--- config.mk ---
export PLATFORM = asap7
export DESIGN_NAME = alu_issue_ctrl_flat
export DESIGN_NICKNAME = d
export VERILOG_FILES = /design/src/rtl/alu_issue_ctrl_if.sv /design/src/rtl/alu_issue_ctrl.sv /design/src/flat_wrapper.sv
export SDC_FILE = /design/constraint.sdc
export NUM_CORES = 1
export LEC_CHECK = 0
export BUFFER_PORTS_ARGS = -buffer_cell BUFx4_ASAP7_75t_R
export CAP_MARGIN = 0
export CORE_AREA = 1 1 13.7 13.9
export CORNER = TC
export CTS_BUF_LIST = BUFx8_ASAP7_75t_R
export DETAILED_ROUTE_END_ITERATION = 10
export DIE_AREA = 0 0 14.7 14.9
export GPL_ROUTABILITY_DRIVEN = 0
export PLACE_DENSITY = 0.83
export SYNTH_ARGS = -nofsm -noshare
export SYNTH_HDL_FRONTEND = slang
export SYNTH_SLANG_ARGS = --single-unit
--- constraint.sdc ---
# times in ps, capacitances in fF
create_clock -name clk -period 245 [get_ports clk]
set_input_delay 12.25 -clock clk [delete_from_list [all_inputs] [get_ports clk]]
set_output_delay 12.25 -clock clk [all_outputs]
set_load 1 [all_outputs]
--- src/rtl/alu_issue_ctrl_if.sv ---
// Purpose : bundles the command, ALU and result handshake signals of alu_issue_ctrl.
// Latency : n/a (wires only).
// Backpr. : in_valid/in_ready on the command side, res_valid/res_ready on the result side.
// Ports   : in_*  upstream commands      alu_* operands/opcode/enable to the ALU, alu_dout back
//           res_* captured result        fifo_count command FIFO occupancy
// Modports: slave = the controller, master = whoever feeds commands, models the ALU and takes results.
interface alu_issue_ctrl_if #(
  parameter int DEPTH = 4
);
  localparam int CW = $clog2(DEPTH) + 1;

  logic          in_valid;
  logic          in_ready;
  logic [3:0]    in_cmd;
  logic [7:0]    in_a;
  logic [7:0]    in_b;

  logic [7:0]    alu_a;
  logic [7:0]    alu_b;
  logic [3:0]    alu_cmd;
  logic          alu_oe;
  logic [15:0]   alu_dout;

  logic          res_valid;
  logic          res_ready;
  logic [15:0]   res_data;
  logic [3:0]    res_cmd;
  logic          res_err;

  logic [CW-1:0] fifo_count;

  modport slave (
    input  in_valid, in_cmd, in_a, in_b, alu_dout, res_ready,
    output in_ready, alu_a, alu_b, alu_cmd, alu_oe,
           res_valid, res_data, res_cmd, res_err, fifo_count
  );

  modport master (
    output in_valid, in_cmd, in_a, in_b, alu_dout, res_ready,
    input  in_ready, alu_a, alu_b, alu_cmd, alu_oe,
           res_valid, res_data, res_cmd, res_err, fifo_count
  );
endinterface

--- src/rtl/alu_issue_ctrl.sv ---
// Purpose : queues ALU commands in a DEPTH-entry FIFO, issues them one at a time to an external
//           combinational ALU and holds each result until downstream takes it.
// Latency : push into empty FIFO at edge E0 -> res_valid after E0+2; one result per 2 cycles sustained.
// Backpr. : in_ready drops when the FIFO is full; a held result stays stable until res_ready=1.
// Ports   : clk, rst_n (async active-low) plus the slave side of alu_issue_ctrl_if.
module alu_issue_ctrl #(
  parameter int DEPTH = 4
) (
  input  logic          clk,
  input  logic          rst_n,
  alu_issue_ctrl_if.slave bus
);

  localparam int AW = $clog2(DEPTH);
  localparam int CW = AW + 1;
  localparam logic [3:0] OP_DIV = 4'b0101;

  typedef struct packed {
    logic [3:0] cmd;
    logic [7:0] a;
    logic [7:0] b;
  } entry_t;

  typedef enum logic [1:0] {
    S_IDLE  = 2'd0,
    S_ISSUE = 2'd1,
    S_HOLD  = 2'd2
  } state_t;

  // ---------------------------------------------------------------------------
  // Command FIFO
  // ---------------------------------------------------------------------------
  entry_t          mem_q [DEPTH];
  logic [AW-1:0]   wr_ptr_q, wr_ptr_d;
  logic [AW-1:0]   rd_ptr_q, rd_ptr_d;
  logic [CW-1:0]   count_q,  count_d;

  logic            push;
  logic            pop;
  entry_t          in_entry;
  entry_t          head;
  logic            head_divz;

  // FSM and registered outputs
  state_t          state_q;
  logic [7:0]      alu_a_q;
  logic [7:0]      alu_b_q;
  logic [3:0]      alu_cmd_q;
  logic            alu_oe_q;
  logic            res_valid_q;
  logic [15:0]     res_data_q;
  logic [3:0]      res_cmd_q;
  logic            res_err_q;
  logic            cur_divz;

  assign in_entry    = {bus.in_cmd, bus.in_a, bus.in_b};
  assign bus.in_ready = (count_q < CW'(DEPTH));
  assign push        = bus.in_valid && bus.in_ready;

  // A pop hands the head entry to the operand registers: from IDLE whenever
  // something is queued, or from HOLD on the same edge the result is taken.
  assign pop = (count_q != '0) &&
               ((state_q == S_IDLE) || ((state_q == S_HOLD) && bus.res_ready));

  assign head      = mem_q[rd_ptr_q];
  assign head_divz = (head.cmd == OP_DIV) && (head.b == 8'd0);
  assign cur_divz  = (alu_cmd_q == OP_DIV) && (alu_b_q == 8'd0);

  // Pointers are AW bits wide, so DEPTH being a power of two makes them wrap for free.
  always_comb begin
    wr_ptr_d = wr_ptr_q;
    rd_ptr_d = rd_ptr_q;
    count_d  = count_q;
    if (push) begin
      wr_ptr_d = wr_ptr_q + AW'(1);
    end
    if (pop) begin
      rd_ptr_d = rd_ptr_q + AW'(1);
    end
    case ({push, pop})
      2'b10:   count_d = count_q + CW'(1);
      2'b01:   count_d = count_q - CW'(1);
      default: count_d = count_q;
    endcase
  end

  always_ff @(posedge clk or negedge rst_n) begin
    if (!rst_n) begin
      wr_ptr_q <= '0;
      rd_ptr_q <= '0;
      count_q  <= '0;
    end else begin
      wr_ptr_q <= wr_ptr_d;
      rd_ptr_q <= rd_ptr_d;
      count_q  <= count_d;
    end
  end

  // Storage needs no reset: an empty count makes every stale entry unreachable.
  always_ff @(posedge clk) begin
    if (push) begin
      mem_q[wr_ptr_q] <= in_entry;
    end
  end

  // ---------------------------------------------------------------------------
  // Issue FSM
  // ---------------------------------------------------------------------------
  always_ff @(posedge clk or negedge rst_n) begin
    if (!rst_n) begin
      state_q     <= S_IDLE;
      alu_a_q     <= '0;
      alu_b_q     <= '0;
      alu_cmd_q   <= '0;
      alu_oe_q    <= 1'b0;
      res_valid_q <= 1'b0;
      res_data_q  <= '0;
      res_cmd_q   <= '0;
      res_err_q   <= 1'b0;
    end else begin
      unique case (state_q)
        S_IDLE: begin
          if (pop) begin
            alu_a_q   <= head.a;
            alu_b_q   <= head.b;
            alu_cmd_q <= head.cmd;
            // A divide by zero never enables the ALU; its result is synthesised below.
            alu_oe_q  <= !head_divz;
            state_q   <= S_ISSUE;
          end
        end

        S_ISSUE: begin
          alu_oe_q    <= 1'b0;
          res_valid_q <= 1'b1;
          res_cmd_q   <= alu_cmd_q;
          if (cur_divz) begin
            // alu_dout is floating here, so it must not be sampled.
            res_data_q <= 16'hFFFF;
            res_err_q  <= 1'b1;
          end else begin
            res_data_q <= bus.alu_dout;
            res_err_q  <= 1'b0;
          end
          state_q <= S_HOLD;
        end

        S_HOLD: begin
          if (bus.res_ready) begin
            res_valid_q <= 1'b0;
            if (pop) begin
              alu_a_q   <= head.a;
              alu_b_q   <= head.b;
              alu_cmd_q <= head.cmd;
              alu_oe_q  <= !head_divz;
              state_q   <= S_ISSUE;
            end else begin
              state_q <= S_IDLE;
            end
          end
        end

        default: begin
          state_q     <= S_IDLE;
          alu_oe_q    <= 1'b0;
          res_valid_q <= 1'b0;
        end
      endcase
    end
  end

  assign bus.alu_a      = alu_a_q;
  assign bus.alu_b      = alu_b_q;
  assign bus.alu_cmd    = alu_cmd_q;
  assign bus.alu_oe     = alu_oe_q;
  assign bus.res_valid  = res_valid_q;
  assign bus.res_data   = res_data_q;
  assign bus.res_cmd    = res_cmd_q;
  assign bus.res_err    = res_err_q;
  assign bus.fifo_count = count_q;

endmodule
--- src/flat_wrapper.sv ---
// flat-port wrapper written by rule: the top's interface ports become plain ports
module alu_issue_ctrl_flat 
#(
  parameter int DEPTH = 4
)
  (clk, rst_n, bus_in_valid, bus_in_cmd, bus_in_a, bus_in_b, bus_alu_dout, bus_res_ready, bus_in_ready, bus_alu_a, bus_alu_b, bus_alu_cmd, bus_alu_oe, bus_res_valid, bus_res_data, bus_res_cmd, bus_res_err, bus_fifo_count);
  alu_issue_ctrl_if #(.DEPTH(DEPTH)) bus_i ();
  input  logic clk;
  input  logic rst_n;
  input wire logic [$bits(bus_i.in_valid)-1:0] bus_in_valid;
  input wire logic [$bits(bus_i.in_cmd)-1:0] bus_in_cmd;
  input wire logic [$bits(bus_i.in_a)-1:0] bus_in_a;
  input wire logic [$bits(bus_i.in_b)-1:0] bus_in_b;
  input wire logic [$bits(bus_i.alu_dout)-1:0] bus_alu_dout;
  input wire logic [$bits(bus_i.res_ready)-1:0] bus_res_ready;
  output wire logic [$bits(bus_i.in_ready)-1:0] bus_in_ready;
  output wire logic [$bits(bus_i.alu_a)-1:0] bus_alu_a;
  output wire logic [$bits(bus_i.alu_b)-1:0] bus_alu_b;
  output wire logic [$bits(bus_i.alu_cmd)-1:0] bus_alu_cmd;
  output wire logic [$bits(bus_i.alu_oe)-1:0] bus_alu_oe;
  output wire logic [$bits(bus_i.res_valid)-1:0] bus_res_valid;
  output wire logic [$bits(bus_i.res_data)-1:0] bus_res_data;
  output wire logic [$bits(bus_i.res_cmd)-1:0] bus_res_cmd;
  output wire logic [$bits(bus_i.res_err)-1:0] bus_res_err;
  output wire logic [$bits(bus_i.fifo_count)-1:0] bus_fifo_count;
  assign bus_i.in_valid = bus_in_valid;
  assign bus_i.in_cmd = bus_in_cmd;
  assign bus_i.in_a = bus_in_a;
  assign bus_i.in_b = bus_in_b;
  assign bus_i.alu_dout = bus_alu_dout;
  assign bus_i.res_ready = bus_res_ready;
  assign bus_in_ready = bus_i.in_ready;
  assign bus_alu_a = bus_i.alu_a;
  assign bus_alu_b = bus_i.alu_b;
  assign bus_alu_cmd = bus_i.alu_cmd;
  assign bus_alu_oe = bus_i.alu_oe;
  assign bus_res_valid = bus_i.res_valid;
  assign bus_res_data = bus_i.res_data;
  assign bus_res_cmd = bus_i.res_cmd;
  assign bus_res_err = bus_i.res_err;
  assign bus_fifo_count = bus_i.fifo_count;
  alu_issue_ctrl #(.DEPTH(DEPTH)) u_core (.clk(clk), .rst_n(rst_n), .bus(bus_i));
endmodule
--- asap7_excerpts/config.mk ---
# From asap7/config.mk (excerpt)
# The design's config.mk overrides what is set with ?=.
export DONT_USE_CELLS          = *x1p*_ASAP7* *xp*_ASAP7*
export DONT_USE_CELLS          += SDF* ICG*
export IO_PLACER_H             ?= M4
export IO_PLACER_V             ?= M5
export PLACE_DENSITY ?= 0.60
export MIN_ROUTING_LAYER       ?= M2
export MIN_CLK_ROUTING_LAYER   ?= M4
export MAX_ROUTING_LAYER       ?= M7
--- asap7_excerpts/tech.lef ---
# From asap7/lef/asap7_tech_1x_201209.lef (excerpt)
LAYER M2
  TYPE ROUTING ;
  DIRECTION HORIZONTAL ;
  WIDTH 0.018 ;
  PITCH 0.045 0.036 ;
END M2
LAYER M3
  TYPE ROUTING ;
  DIRECTION VERTICAL ;
  PITCH 0.036 ;
  WIDTH 0.018 ;
END M3
LAYER M4
  TYPE ROUTING ;
  DIRECTION HORIZONTAL ;
  PITCH 0.048 ;
  WIDTH 0.024 ;
END M4
LAYER M5
  TYPE ROUTING ;
  DIRECTION VERTICAL ;
  PITCH 0.048 ;
  WIDTH 0.024 ;
END M5
LAYER M6
  TYPE ROUTING ;
  DIRECTION HORIZONTAL ;
  PITCH 0.064 ;
  WIDTH 0.032 ;
END M6
LAYER M7
  TYPE ROUTING ;
  DIRECTION VERTICAL ;
  PITCH 0.064 ;
  WIDTH 0.032 ;
  TYPE ROUTING ;
  DIRECTION VERTICAL ;
END M7
# From asap7/lef/asap7sc7p5t_28_R_1x_220121a.lef (excerpt)
SITE asap7sc7p5t
  CLASS CORE ;
  SIZE 0.054 BY 0.270 ;
END asap7sc7p5t
--- asap7_excerpts/setRC.tcl ---
# From asap7/setRC.tcl (excerpt)
# kohm/um and fF/um, for estimates until the routed wires are extracted.
set_layer_rc -layer M2 -resistance 4.62311E-02 -capacitance 1.84542E-01
set_layer_rc -layer M3 -resistance 3.63251E-02 -capacitance 1.53955E-01
set_layer_rc -layer M4 -resistance 2.03083E-02 -capacitance 1.89434E-01
set_layer_rc -layer M5 -resistance 1.93005E-02 -capacitance 1.71593E-01
set_layer_rc -layer M6 -resistance 1.18619E-02 -capacitance 1.76146E-01
set_layer_rc -layer M7 -resistance 1.25311E-02 -capacitance 1.47030E-01
set_wire_rc -signal -resistance 3.23151E-02 -capacitance 1.73323E-01
set_wire_rc -clock -resistance 5.13971E-02 -capacitance 1.44549E-01
--- asap7_excerpts/cells.lib ---
/* Parts of the Liberty data used for synthesis and timing (excerpt, values as in the source).
   Cells: for some kinds of gate, the type with the most total area after synthesis of the first
   run. It also covers part of the worst setup path after synthesis of the first run. Delay tables
   are given for some arcs of that path. Units and nominal conditions, the same in each file, are
   given once. Other cells, attributes and tables are omitted. */
/* asap7/lib/NLDM/asap7sc7p5t_AO_RVT_TT_nldm_211120.lib.gz */
library (asap7sc7p5t_AO_RVT_TT_nldm_211120) {
  delay_model : table_lookup;
  capacitive_load_unit (1,ff);
  leakage_power_unit : "1pW";
  time_unit : "1ps";
  voltage_unit : "1V";
  nom_temperature : 25;
  nom_voltage : 0.7;
  operating_conditions (PVT_0P7V_25C) {
    process : 1;
    temperature : 25;
    voltage : 0.7;
  }
  cell (AO21x1_ASAP7_75t_R) {
    area : 0.08748;
    leakage_power () {
      value : 121.333;
    }
    pin (Y) {
      direction : output;
      function : "(A1 * A2) + (B)";
      max_capacitance : 46.08;
    }
    pin (A1) {
      direction : input;
      capacitance : 0.556025;
    }
    pin (A2) {
      direction : input;
      capacitance : 0.57002;
    }
    pin (B) {
      direction : input;
      capacitance : 0.570737;
    }
  }
}
/* asap7/lib/NLDM/asap7sc7p5t_INVBUF_RVT_TT_nldm_220122.lib.gz */
library (asap7sc7p5t_INVBUF_RVT_TT_nldm_211120) {
  lu_table_template (delay_template_7x7_x1) {
    variable_1 : input_net_transition;
    variable_2 : total_output_net_capacitance;
  }
  cell (BUFx3_ASAP7_75t_R) {
    area : 0.08748;
    pin (Y) {
      direction : output;
      function : "A";
      max_capacitance : 92.16;
      timing () {
        related_pin : "A";
        timing_sense : positive_unate;
        timing_type : combinational;
        cell_fall (delay_template_7x7_x1) {
          index_1 ("5, 10, 20, 40, 80, 160, 320");
          index_2 ("1.44, 2.88, 5.76, 11.52, 23.04, 46.08, 92.16");
          values ( \
            "16.6395, 18.8667, 22.6254, 29.2754, 41.9648, 67.0208, 116.975", \
            "18.3329, 20.5664, 24.3236, 30.9962, 43.6936, 68.7655, 118.733", \
            "22.0225, 24.2364, 27.9728, 34.4761, 47.1618, 72.2073, 122.171", \
            "28.2286, 30.5576, 34.4179, 41.1153, 53.6814, 78.6843, 128.637", \
            "36.802, 39.3076, 43.3931, 50.3196, 63.009, 88.0221, 137.98", \
            "48.5232, 51.374, 55.7983, 62.9923, 75.8811, 100.929, 150.946", \
            "64.3952, 67.6884, 72.6856, 80.5673, 93.6845, 118.575, 168.232" \
          );
        }
      }
    }
    pin (A) {
      direction : input;
      capacitance : 0.62959;
    }
  }
  cell (INVx1_ASAP7_75t_R) {
    area : 0.04374;
    leakage_power () {
      value : 51.1588;
    }
    pin (Y) {
      direction : output;
      function : "!A";
      max_capacitance : 46.08;
      timing () {
        related_pin : "A";
        timing_sense : negative_unate;
        timing_type : combinational;
        cell_rise (delay_template_7x7_x1) {
          index_1 ("5, 10, 20, 40, 80, 160, 320");
          index_2 ("0.72, 1.44, 2.88, 5.76, 11.52, 23.04, 46.08");
          values ( \
            "6.90715, 9.84125, 15.5755, 26.9756, 49.6911, 95.0852, 185.841", \
            "8.69936, 11.6159, 17.3129, 28.738, 51.4415, 96.774, 187.526", \
            "11.5932, 15.2686, 21.1646, 32.4575, 55.0418, 100.506, 191.151", \
            "15.6899, 20.6986, 28.2361, 39.9619, 62.513, 107.798, 198.791", \
            "21.0838, 28.1233, 38.7407, 54.3196, 77.9532, 123.03, 213.516", \
            "28.5652, 38.3047, 53.061, 74.7708, 106.1, 154.007, 243.749", \
            "38.8422, 52.0426, 72.259, 102.852, 146.785, 210.057, 305.864" \
          );
        }
      }
    }
    pin (A) {
      direction : input;
      capacitance : 0.619928;
    }
  }
}
/* asap7/lib/NLDM/asap7sc7p5t_OA_RVT_TT_nldm_211120.lib.gz */
library (asap7sc7p5t_OA_RVT_TT_nldm_211120) {
  cell (OA211x2_ASAP7_75t_R) {
    area : 0.11664;
    leakage_power () {
      value : 158.446;
    }
    pin (Y) {
      direction : output;
      function : "(A1 * B * C) + (A2 * B * C)";
      max_capacitance : 92.16;
    }
    pin (A1) {
      direction : input;
      capacitance : 0.488092;
    }
    pin (A2) {
      direction : input;
      capacitance : 0.516908;
    }
    pin (B) {
      direction : input;
      capacitance : 0.393812;
    }
    pin (C) {
      direction : input;
      capacitance : 0.404454;
    }
  }
}
/* asap7/lib/NLDM/asap7sc7p5t_SEQ_RVT_TT_nldm_220123.lib */
library (asap7sc7p5t_SEQ_RVT_TT_nldm_220123) {
  cell (DFFHQNx1_ASAP7_75t_R) {
    area : 0.2916;
    leakage_power () {
      value : 229.737;
    }
    pin (QN) {
      direction : output;
      function : "IQN";
      max_capacitance : 46.08;
    }
    pin (CLK) {
      direction : input;
      capacitance : 0.474736;
    }
    pin (D) {
      direction : input;
      capacitance : 0.558822;
    }
    ff (IQN,IQNN) {
      clocked_on : "CLK";
      next_state : "!D";
    }
  }
}
/* asap7/lib/NLDM/asap7sc7p5t_SIMPLE_RVT_TT_nldm_211120.lib.gz */
library (asap7sc7p5t_SIMPLE_RVT_TT_nldm_211120) {
  lu_table_template (delay_template_7x7_x1) {
    variable_1 : input_net_transition;
    variable_2 : total_output_net_capacitance;
  }
  cell (NAND2x1_ASAP7_75t_R) {
    area : 0.08748;
    pin (Y) {
      direction : output;
      function : "(!A) + (!B)";
      max_capacitance : 46.08;
      timing () {
        related_pin : "B";
        timing_sense : negative_unate;
        timing_type : combinational;
        cell_fall (delay_template_7x7_x1) {
          index_1 ("5, 10, 20, 40, 80, 160, 320");
          index_2 ("0.72, 1.44, 2.88, 5.76, 11.52, 23.04, 46.08");
          values ( \
            "6.5223, 8.65977, 12.8212, 21.0656, 37.5115, 70.413, 136.198", \
            "8.14373, 10.2745, 14.4145, 22.6994, 39.1016, 72.107, 137.834", \
            "10.2158, 13.1088, 17.7457, 25.9856, 42.3784, 75.3163, 141.036", \
            "12.9037, 16.8992, 23.1671, 32.7547, 49.335, 82.1571, 147.899", \
            "15.9811, 21.3879, 30.0204, 43.0511, 62.8081, 95.4389, 161.352", \
            "19.2702, 26.6206, 38.4652, 56.308, 82.4591, 122.475, 188.335", \
            "21.6028, 31.7518, 47.6553, 72.2157, 108.6, 161.703, 241.635" \
          );
        }
      }
    }
    pin (A) {
      direction : input;
      capacitance : 0.990183;
    }
    pin (B) {
      direction : input;
      capacitance : 0.990331;
    }
  }
  cell (NOR2x1_ASAP7_75t_R) {
    area : 0.08748;
    leakage_power () {
      value : 82.0628;
    }
    pin (Y) {
      direction : output;
      function : "(!A * !B)";
      max_capacitance : 46.08;
    }
    pin (A) {
      direction : input;
      capacitance : 1.00136;
    }
    pin (B) {
      direction : input;
      capacitance : 1.01718;
    }
  }
}
The excerpt's cells in the synthesized netlist of the first run.
Instances and area: DFFHQNx1 (count 80, total area 23.328 µm²); AO21x1 (count 89, total area 7.786 µm²); NOR2x1 (count 83, total area 7.261 µm²); OA211x2 (count 38, total area 4.432 µm²); INVx1 (count 92, total area 4.024 µm²); NAND2x1 (count 44, total area 3.849 µm²); BUFx3 (count 8, total area 0.700 µm²); types not in the excerpt (19) (count 181, total area 33.082 µm²); total (count 615, total area 84.462 µm²).

Slew, load and delay along the worst setup path after synthesis of the first run. No wires, ideal clock.

Path type: register to register. Clock arrival at the launching flip-flop: 0.0 ps.

Arc by arc: DFFASRHQNx1 (arc CLK->QN, edges rise->fall, input slew 0.0 ps, load capacitance 1.63 fF, arc delay 57.6 ps, arrival at the output 57.6 ps); BUFx3 (arc A->Y, edges fall->fall, input slew 29.1 ps, load capacitance 6.65 fF, arc delay 31.9 ps, arrival at the output 89.5 ps); NAND3x1 (arc A->Y, edges fall->rise, input slew 19.8 ps, load capacitance 0.57 fF, arc delay 14.0 ps, arrival at the output 103.5 ps); OA21x2 (arc B->Y, edges rise->rise, input slew 26.7 ps, load capacitance 2.82 fF, arc delay 30.1 ps, arrival at the output 133.6 ps); NAND2x1 (arc B->Y, edges rise->fall, input slew 18.3 ps, load capacitance 1.25 fF, arc delay 11.9 ps, arrival at the output 145.5 ps); INVx1 (arc A->Y, edges fall->rise, input slew 15.0 ps, load capacitance 1.65 fF, arc delay 14.3 ps, arrival at the output 159.8 ps); BUFx3 (arc A->Y, edges rise->rise, input slew 18.3 ps, load capacitance 6.72 fF, arc delay 27.7 ps, arrival at the output 187.5 ps); AO32x1 (arc B2->Y, edges rise->rise, input slew 23.8 ps, load capacitance 1.51 fF, arc delay 31.1 ps, arrival at the output 218.6 ps); XNOR2x1 (arc B->Y, edges rise->rise, input slew 20.4 ps, load capacitance 0.56 fF, arc delay 22.5 ps, arrival at the output 241.1 ps).

Arrival time: 241.1 ps. Required time: 217.3 ps. Slack: -23.8 ps.

==> results of run 1 <==
state kept, by name, indices dropped and copies added (netlist names):
register               cells
u_core.wr_ptr_q            2
u_core.bus.res_valid       1
u_core.state_q             2
u_core.bus.alu_a           8
u_core.rd_ptr_q            2
u_core.mem_q              80
u_core.bus.fifo_count      3
u_core.bus.res_data       16
u_core.bus.alu_b           8
u_core.bus.res_err         1
u_core.bus.res_cmd         4
u_core.bus.alu_cmd         4
u_core.bus.alu_oe          1
worst max-delay path by stage:
stage / from / endpoint / slack, ps / cells after the start
2_1_floorplan: u_core.bus.fifo_count[2] / u_core.bus.fifo_count[1] / -15 / 8
3_3_place_gp: u_core.rd_ptr_q[0] / u_core.bus.alu_oe / -12 / 6
3_5_place_dp: u_core.rd_ptr_q[0] / u_core.bus.alu_oe / -14 / 6
4_1_cts: u_core.rd_ptr_q[0] / u_core.bus.alu_oe / -14 / 7
5_1_grt: u_core.rd_ptr_q[0] / u_core.bus.alu_oe / -22 / 7
6_report: u_core.rd_ptr_q[0] / u_core.bus.alu_oe / -18 / 7
area by class of cell:
class	count	area [um2]
fill	741	51.16
sequential	132	43.04
inverter	92	4.068
tie	52	2.274
tap	94	2.741
timing repair buffer	204	19.13
clock inverter	14	0.7873
multi-input combinational	351	34.18
clock buffer	17	2.974
through the flow:
| step | power, mW | std cells | instance area (um2) |
|---|---|---|---|
| CTS | 3.667 | 949 | 108.2 |
| finish | 3.707 | 956 | 109.2 |
| global placement | 3.116 | 835 | 98.27 |
| global route | 3.834 | 956 | 109.2 |
| detailed placement | 3.152 | 835 | 98.27 |
| floorplan | 2.772 | 666 | 86.85 |
power by group:
group          internal [mW]  switching, mW
sequential              1.22          0.219
combinational           1.04          0.752
clock                  0.248          0.225
total                   2.51           1.20
cells by family (layout without fill, tap and decap cells):
| family | count (synthesis) | count (layout) | share of synthesized area |
|---|---|---|---|
| DFF | 132 | 132 | 0.5096 |
| and+or+nand+nor | 167 | 167 | 0.1762 |
| other | 1 | 52 | 0.0005179 |
| xor gates and xnor gates | 6 | 6 | 0.01157 |
| buffers and inverters | 131 | 327 | 0.08666 |
| AOI/OAI and AO/OA | 178 | 178 | 0.2154 |
worst reg2reg max path, stage delays in order, from the launching register on:
cell and delay, ps:
DFFASRHQNx1 59, BUFx3 25, BUFx6f 22, NAND2x1 12, OA211x2 37, OR4x1 39
OR4x1 37, OA21x2 25
routing by layer:
metal	share of wire	vias to the layer above	GRT usage
M1	-	2421	-
M2	0.37	3312	0.2037
M3	0.51	349	0.1933
M4	0.095	55	0.02554
M5	0.032	0	0.03553
M6	0	0	0
M7	0	-	0
timing repair:
| item | CTS | global route |
|---|---|---|
| hold endpoints to repair | 150 | 2 |
| setup endpoints to repair | 5 | 11 |
| resized for setup | 5 | 6 |
| pin swaps | 5 | 5 |
| setup buffers | 2 | 5 |
| cloned | 3 | 0 |
| hold buffers | 78 | 2 |
layout by cell type, fill, tap and decap left out, types with 4 or more instances in the layout:
cell	synthesis	final
NAND2x1	44	43
OA211x2	38	38
TIEHIx1	1	52
INVx2	0	5
OR2x2	4	4
OR4x1	6	6
OA22x2	16	16
XNOR2x2	5	5
DFFHQNx1	80	80
OA21x2	30	30
NOR2x1	83	82
BUFx2	28	80
AND4x1	6	6
BUFx3	8	21
AO21x1	89	89
OR3x1	19	19
INVx3	0	5
BUFx4	0	86
BUFx8	0	17
BUFx6f	2	10
DFFASRHQNx1	52	52
INVx1	92	96
==> qor.yml, run 1 <==
outcome: "complete, but fails checks"
failed_checks: "setup timing"
grt_pass1_vias: 5903
peakVddDrop_v: 0.008305
wl_m3_um: 824
areaGrowthSynthToFinish_pct: 29.28
worstRegToRegCells: 7
setup_viol: 5
startpoint_type: "flop"
clk_path_buf_depth: 2
grt_pass1_wl_mm: 2.684
fin_nets: 890
min_to: "u_core.state_q[1]"
ys_top_cells_by_count: "INVx1 (92), AO21x1 (89), NOR2x1 (83)"
crit_required_ps: 299
leakage_nw: 83.98
syn_area_um2: 84.46
viasPerCell: 6.419
start_util: 0.5267
fin_crit_ps: 262.6
die_w_um: 14.70
crit_family: "simple AND/OR/NAND/NOR gates"
drive_gt1_frac: 0.3817
track_usage: 0.09382
skew_ps: 4.181
clkTransAtPathRegs_ps: 14
cp_cell_sequence: "BUFx3 > BUFx6f > NAND2x1 > OA211x2 > OR4x1 > OR4x1 > OA21x2"
routed_wl_mm: 1.630
cp.buffers_inverters: 2
drt_iter0_markers: 111
ys_seq_elements: 132
drc: 0
holdPathStages: 5
synth_top_cell_area_share: 0.2762
ys_types: 26
wl_m2_um: 597
utilization: 0.6809
syn_avg_cell_area_um2: 0.1373
clock-sinks: 132
final_antenna_net_count: 0
yosys_most_used_dff: "DFFHQNx1"
cts_made_buffers: 17
vias: 6137
path_max_fanout: 7
clock_latency_ps: 62
worst_setup_path_end_kind: "flop"
crit_slowest_cell: "DFFASRHQNx1"
wire_per_inst_um: 1.705
async_reset_ff_frac: 0.3939
r2r-end: "u_core.bus.alu_oe"
grt_max_degree: 53
maxSlewHeadroom: 0.2630
hpwl_mm: 1.125
rows: 47
maxCapViolCount: 0
worst_slew_pin_slew_ps: 235.8
worstSetupPathType: "flop to flop"
min-delay-start: "bus_res_ready"
rr_startpoint: "u_core.rd_ptr_q[0]"
rsz0062_at_grt: "yes"
num_io_pins: 87
yosysMostFrequentCell: "INVx1"
port_buffers: 86
crit_path_max_incr_delay_ps: 59
m4_length_um: 155
cts_max_level: 4
yosysWarnings: 1
powerDensity_mw_per_mm2: 33950
crit_top_cell: "OR4x1"
finalHoldViolations: 0
reg2reg_slack_ps: -18
die_y_um: 14.90
num_antenna_cells: 0
cp_data_arrival_time_ps: 317
synth.largest_area_cell: "DFFHQNx1"
fmax_mhz: 3807
core-area_um2: 160.4
slew_violations: 0
fin_crit_sh: 1.072
cts_tree: "done"
dp_slack_ps: -14.22
root_buffer: "BUFx8"
syn_inst: 615
gr-total-overflow: 0
ys_seq_area_frac: 0.5096
design.die.area_um2: 219.0
whs_ps: 15.13
drt_pass1_iterations: 4
finalSetupTns_ps: -31.44
holdCritPathClass: "input port to flop"
synthTopCellsByArea: "DFFHQNx1 (28%), DFFASRHQNx1 (23%), AO21x1 (9.2%)"
setup_ws_ps: -17.65
(Power assumes the default switching activity.)
==> run 2, diff against run 1 <==
--- a/config.mk
+++ b/config.mk
@@ -7,13 +7,12 @@
 export LEC_CHECK = 0
 export BUFFER_PORTS_ARGS = -buffer_cell BUFx4_ASAP7_75t_R
 export CAP_MARGIN = 0
-export CORE_AREA = 1 1 13.7 13.9
+export CORE_AREA = 1 1 13.9 14.1
 export CORNER = TC
-export CTS_BUF_LIST = BUFx8_ASAP7_75t_R
+export CTS_BUF_LIST = BUFx8_ASAP7_75t_R BUFx16f_ASAP7_75t_R
 export DETAILED_ROUTE_END_ITERATION = 10
-export DIE_AREA = 0 0 14.7 14.9
-export GPL_ROUTABILITY_DRIVEN = 0
-export PLACE_DENSITY = 0.83
+export DIE_AREA = 0 0 14.9 15.1
+export PLACE_DENSITY = 0.81
 export SYNTH_ARGS = -nofsm -noshare
 export SYNTH_HDL_FRONTEND = slang
 export SYNTH_SLANG_ARGS = --single-unit
==> run 2 against run 1 <==
Net effect: the run still ends with setup timing unresolved; utilization about the same; critical path depth unchanged; via count up 0.21%; maximum frequency down 1.3%; clock skew up 1.2 ps; design area up 3.9%; sequential share of layout area down 1.5 points; critical path type unchanged.
==> qor.yml, run 2 (synthesis results as in run 1) <==
setup_ws_ps: -21.12
m3_usage: 0.2029
drt_iter0_markers: 216
maxSlewHeadroom: 0.2679
grt_pass1_wl_mm: 2.816
crit_path_max_incr_delay_ps: 58
multi_input_area_um2: 34.18
routed_wl_mm: 1.721
num_io_pins: 87
grt_max_degree: 53
die_w_um: 14.90
cp_data_arrival_time_ps: 333
start_util: 0.5071
grt_pass1_vias: 5916
clock_latency_ps: 76
slew_violations: 0
gr-total-overflow: 0
design.die.area_um2: 225.0
grt_use_m2: 0.2103
final_antenna_net_count: 0
rows: 48
holdCritPathClass: "input port to flop"
crit_path_start: "u_core.rd_ptr_q[0]"
setup_viol: 3
startpoint_type: "flop"
regMostFlops: "u_core.mem_q"
drive_gt1_frac: 0.3886
powerDensity_mw_per_mm2: 37030
min-delay-start: "bus_res_ready"
port_buffers: 86
worst_setup_path_end_kind: "flop"
worstSetupPathType: "flop to flop"
gp_congestion: 0.5583
cts_max_level: 4
num_antenna_cells: 0
fmax_mhz: 3758
viasPerCell: 6.420
layout_common_cells: "INVx1 (90), AO21x1 (89), BUFx4 (88)"
root_buffer: "BUFx8"
clk_path_buf_depth: 2
crit_top_cell: "OR4x1"
wire_per_inst_um: 1.796
dp_slack_ps: -24.74
leakage_nw: 91.62
drc: 0
utilization: 0.6814
fin_crit_ps: 266.1
crit_required_ps: 312
fin_nets: 889
track_usage: 0.09561
cp_cell_sequence: "BUFx6f > BUFx12f > NAND2x1 > OA211x2 > OR4x1 > OR4x1 > OA21x2"
failed_checks: "setup timing"
worst_slew_pin_slew_ps: 234.3
largest_reg_flops: 80
drt_pass1_iterations: 4
skew_ps: 5.354
peakVddDrop_v: 0.01002
finalHoldViolations: 0
busiest_layer: "M2"
finalSetupTns_ps: -41.38
clkTransAtPathRegs_ps: 12
path_max_fanout: 7
clock-sinks: 132
rr_startpoint: "u_core.rd_ptr_q[0]"
maxCapViolCount: 0
seqCellArea_um2: 43.04
hpwl_mm: 1.137
nFillCells: 705
areaGrowthSynthToFinish_pct: 34.37
p_total_mw: 4.203
die_y_um: 15.10
core-area_um2: 166.6
place_area_um2: 98.27
cts_tree: "done"
grt_use_m4: 0.02200
layout_commonest_cell: "INVx1"
final_area_um2: 113.5
fin_crit_sh: 1.086
cts_made_buffers: 17
crit_slowest_cell: "DFFASRHQNx1"
rsz0062_at_grt: "yes"
vias: 6150
outcome: "complete, but fails checks"
-- run 2: cell count changes in the layout (fill, tap and decap cells not counted), moves of 2 or more --
cell	previous run	this run
BUFx16f	0	20
BUFx8	17	3
INVx1	96	90
BUFx3	21	18
BUFx2	80	78
BUFx4	86	88
BUFx4f	3	1
BUFx6f	10	12
INVx3	5	3
INVx6	0	2
-- run 2: timing repair --
| action | 4_1_cts | 5_1_grt |
|---|---|---|
| gates cloned | 6 | 1 |
| setup buffers | 2 | 3 |
| hold buffers | 77 | 0 |
| gates resized for setup | 13 | 5 |
| endpoints found under the setup margin | 12 | 18 |
| pin swaps | 0 | 0 |
| endpoints found under the hold margin | 152 | 0 |
-- run 2: stage by stage --
stage               cells  hold WS [ps]
finish                958         1.064
global route          958        0.9801
CTS                   954        0.6929
detailed placement    837         40.20
global placement      837         40.77
floorplan             666        -8.913
-- run 2: area by class of cell --
type                    instances  area share
flip-flops and latches        132      0.3792
inverters                      92     0.03610
tie cells                      52     0.02004
repair buffers                203      0.1714
clock inverters                 9    0.006295
clock buffers                  23     0.06115
well taps                      96     0.02467
multi-input cells             351      0.3011
-- run 2: critical path, delay by kind of cell (launching register included) --
kind,cells,cell delay [ps]
compound gates,2,62
buf+inv,2,46
flops,1,58
simple gates,3,87
-- run 2: power by group --
group          internal, mW  leakage [nW]  total [mW]  switching [mW]
combinational          1.07          51.7        1.84           0.769
clock                 0.612          11.7       0.920           0.308
sequential             1.22          28.2        1.45           0.221
total                  2.90          91.6        4.20            1.30
-- run 2: layer usage --
metal,wire length [um],vias up
M5,41,0
M6,0,0
M7,0,-
M3,893,339
M2,636,3347
M4,149,45
M1,-,2419
-- run 2: final timing paths --
check | to | slack, ps | cells past startpoint
max | u_core.bus.alu_oe | -21 | 7
min | u_core.state_q[1] | 1 | 5
max reg2reg | u_core.bus.alu_oe | -21 | 7
min reg2reg | u_core.mem_q[1][5] | 72 | 2
max in group asynchronous | u_core.bus.alu_b[7] | 172 | 3
min in group asynchronous | u_core.bus.res_data[4] | 16 | 3
==> run 3, diff against run 2 <==
--- a/config.mk
+++ b/config.mk
@@ -13,6 +13,7 @@
 export DETAILED_ROUTE_END_ITERATION = 10
 export DIE_AREA = 0 0 14.9 15.1
 export PLACE_DENSITY = 0.81
+export REMOVE_ABC_BUFFERS = 1
 export SYNTH_ARGS = -nofsm -noshare
 export SYNTH_HDL_FRONTEND = slang
 export SYNTH_SLANG_ARGS = --single-unit
==> run 3 against run 2 <==
Net effect: the run still ends with setup timing unresolved; via count is 0.83% higher; highest routed layer unchanged; cell count grew 2.4%; critical path type unchanged; wire length up 4.6%; sequential share of layout area is essentially flat; utilization barely moved; clock power decreased by 12%; critical path depth is the same; total power down 3.3%; combinational power about the same.
==> qor.yml, run 3 (synthesis results as in run 1) <==
drive_gt1_frac: 0.4000
wire_per_inst_um: 1.835
fin_crit_sh: 1.068
cts_made_buffers: 17
drc: 0
maxSlewHeadroom: 0.1818
slew_violations: 0
layout_common_cells: "BUFx2 (98), INVx1 (95), AO21x1 (88)"
fin_nets: 912
stdcell_count: 981
track_usage: 0.09741
reg2reg_slack_ps: -17
rows: 48
gr-total-overflow: 0
clock-sinks: 132
worst_slew_pin_slew_ps: 261.8
path_max_fanout: 9
gp_congestion: 0.5490
nFillCells: 758
num_antenna_cells: 0
startpoint_type: "flop"
cp.buffers_inverters: 2
fin_crit_ps: 261.7
leakage_nw: 90.30
crit_slowest_cell: "DFFASRHQNx1"
peakVddDrop_v: 0.008804
cp_data_arrival_time_ps: 334
port_buffers: 86
holdCritPathClass: "input port to flop"
final_area_um2: 113.5
routed_wl_mm: 1.800
crit_family: "simple AND/OR/NAND/NOR gates"
cts_tree: "done"
worst_setup_path_end_kind: "flop"
largest_reg_flops: 80
setup_viol: 2
worstSetupPathType: "flop to flop"
areaGrowthSynthToFinish_pct: 34.33
finalSetupTns_ps: -21.96
crit_path_max_incr_delay_ps: 57
fmax_mhz: 3821
grt_pass1_wl_mm: 2.815
outcome: "complete, but fails checks"
clock_latency_ps: 84
cts_max_level: 4
drt_pass1_iterations: 3
powerDensity_mw_per_mm2: 35820
die_w_um: 14.90
dp_cells: 843
layout_commonest_cell: "BUFx2"
final_antenna_net_count: 0
clk_path_buf_depth: 2
hpwl_mm: 1.189
design.die.area_um2: 225.0
start_util: 0.5071
cp_cell_sequence: "BUFx6f > BUFx6f > NAND2x1 > OA211x2 > OR4x1 > OR4x1 > OA21x2"
grt_pass1_vias: 5842
crit_required_ps: 318
num_io_pins: 87
failed_checks: "setup timing"
whs_ps: 0.6729
viasPerCell: 6.321
core-area_um2: 166.6
regMostFlops: "u_core.mem_q"
grt_max_degree: 53
place_area_um2: 98.42
vias: 6201
finalHoldViolations: 0
clkTransAtPathRegs_ps: 12
setup_ws_ps: -16.68
root_buffer: "BUFx8"
maxCapViolCount: 0
die_y_um: 15.10
rsz0062_at_grt: "yes"
skew_ps: 15.06
drt_iter0_markers: 148
utilization: 0.6812
run 3: changes by cell type in the layout (fill, tap and decap cells not counted), sizes merged:
| cell | delta |
|---|---|
| INV | +4 |
| BUF | +19 |
run 3: final cells by class:
cell class | count | area [um2] | area share
Multi-Input combinational cell | 351 | 34.19 | 0.3013
Clock buffer | 19 | 5.803 | 0.05114
Inverter | 92 | 4.039 | 0.03559
Tie cell | 52 | 2.274 | 0.02005
Tap cell | 96 | 2.799 | 0.02467
Sequential cell | 132 | 43.04 | 0.3793
Timing Repair Buffer | 226 | 20.53 | 0.1809
Clock inverter | 13 | 0.7873 | 0.006939
run 3: tightest hold or removal path, cell delays in order:
cell,delay (ps)
BUFx2,13
BUFx4,26
AO32x1,28
XNOR2x1,11
run 3: layer usage:
layer,GRT usage,routed length [um]
M2,0.2055,660
M3,0.2079,952
M4,0.03015,144
M5,0.02957,42
M6,0,0
M7,0,0
run 3: stage by stage:
step,setup WS [ps],power (mW)
after floorplan,-218.2,2.659
after global placement,-12.82,3.131
after detailed placement,-15.05,3.165
after CTS,-20.00,3.997
after global routing,-21.30,4.193
final,-16.68,4.064
run 3: path summary, 6_finish.rpt:
path	startpoint	to	depth (start not counted)
setup reg to reg	u_core.rd_ptr_q[0]	u_core.bus.alu_oe	7
hold reg to reg	u_core.mem_q[1][5]	u_core.mem_q[1][5]	2
min in group asynchronous	rst_n	u_core.bus.alu_a[7]	3
max in group asynchronous	rst_n	u_core.bus.alu_b[0]	3
setup / recovery	u_core.rd_ptr_q[0]	u_core.bus.alu_oe	7
hold / removal	bus_in_valid	u_core.bus.fifo_count[1]	4
run 3: repair_timing:
item                                   in CTS  in global routing
hold buffers                               78                 19
cloned                                      0                  4
setup endpoints to repair                   9                 27
pin swaps                                   0                 14
resized for setup                           3                 15
endpoints found under the hold margin     153                 52
setup buffers                               0                  5
run 3: where the power goes:
group	internal, mW	switching [mW]	total, mW
Clock	0.515	0.290	0.805
Combinational	1.05	0.764	1.81
Sequential	1.22	0.221	1.45
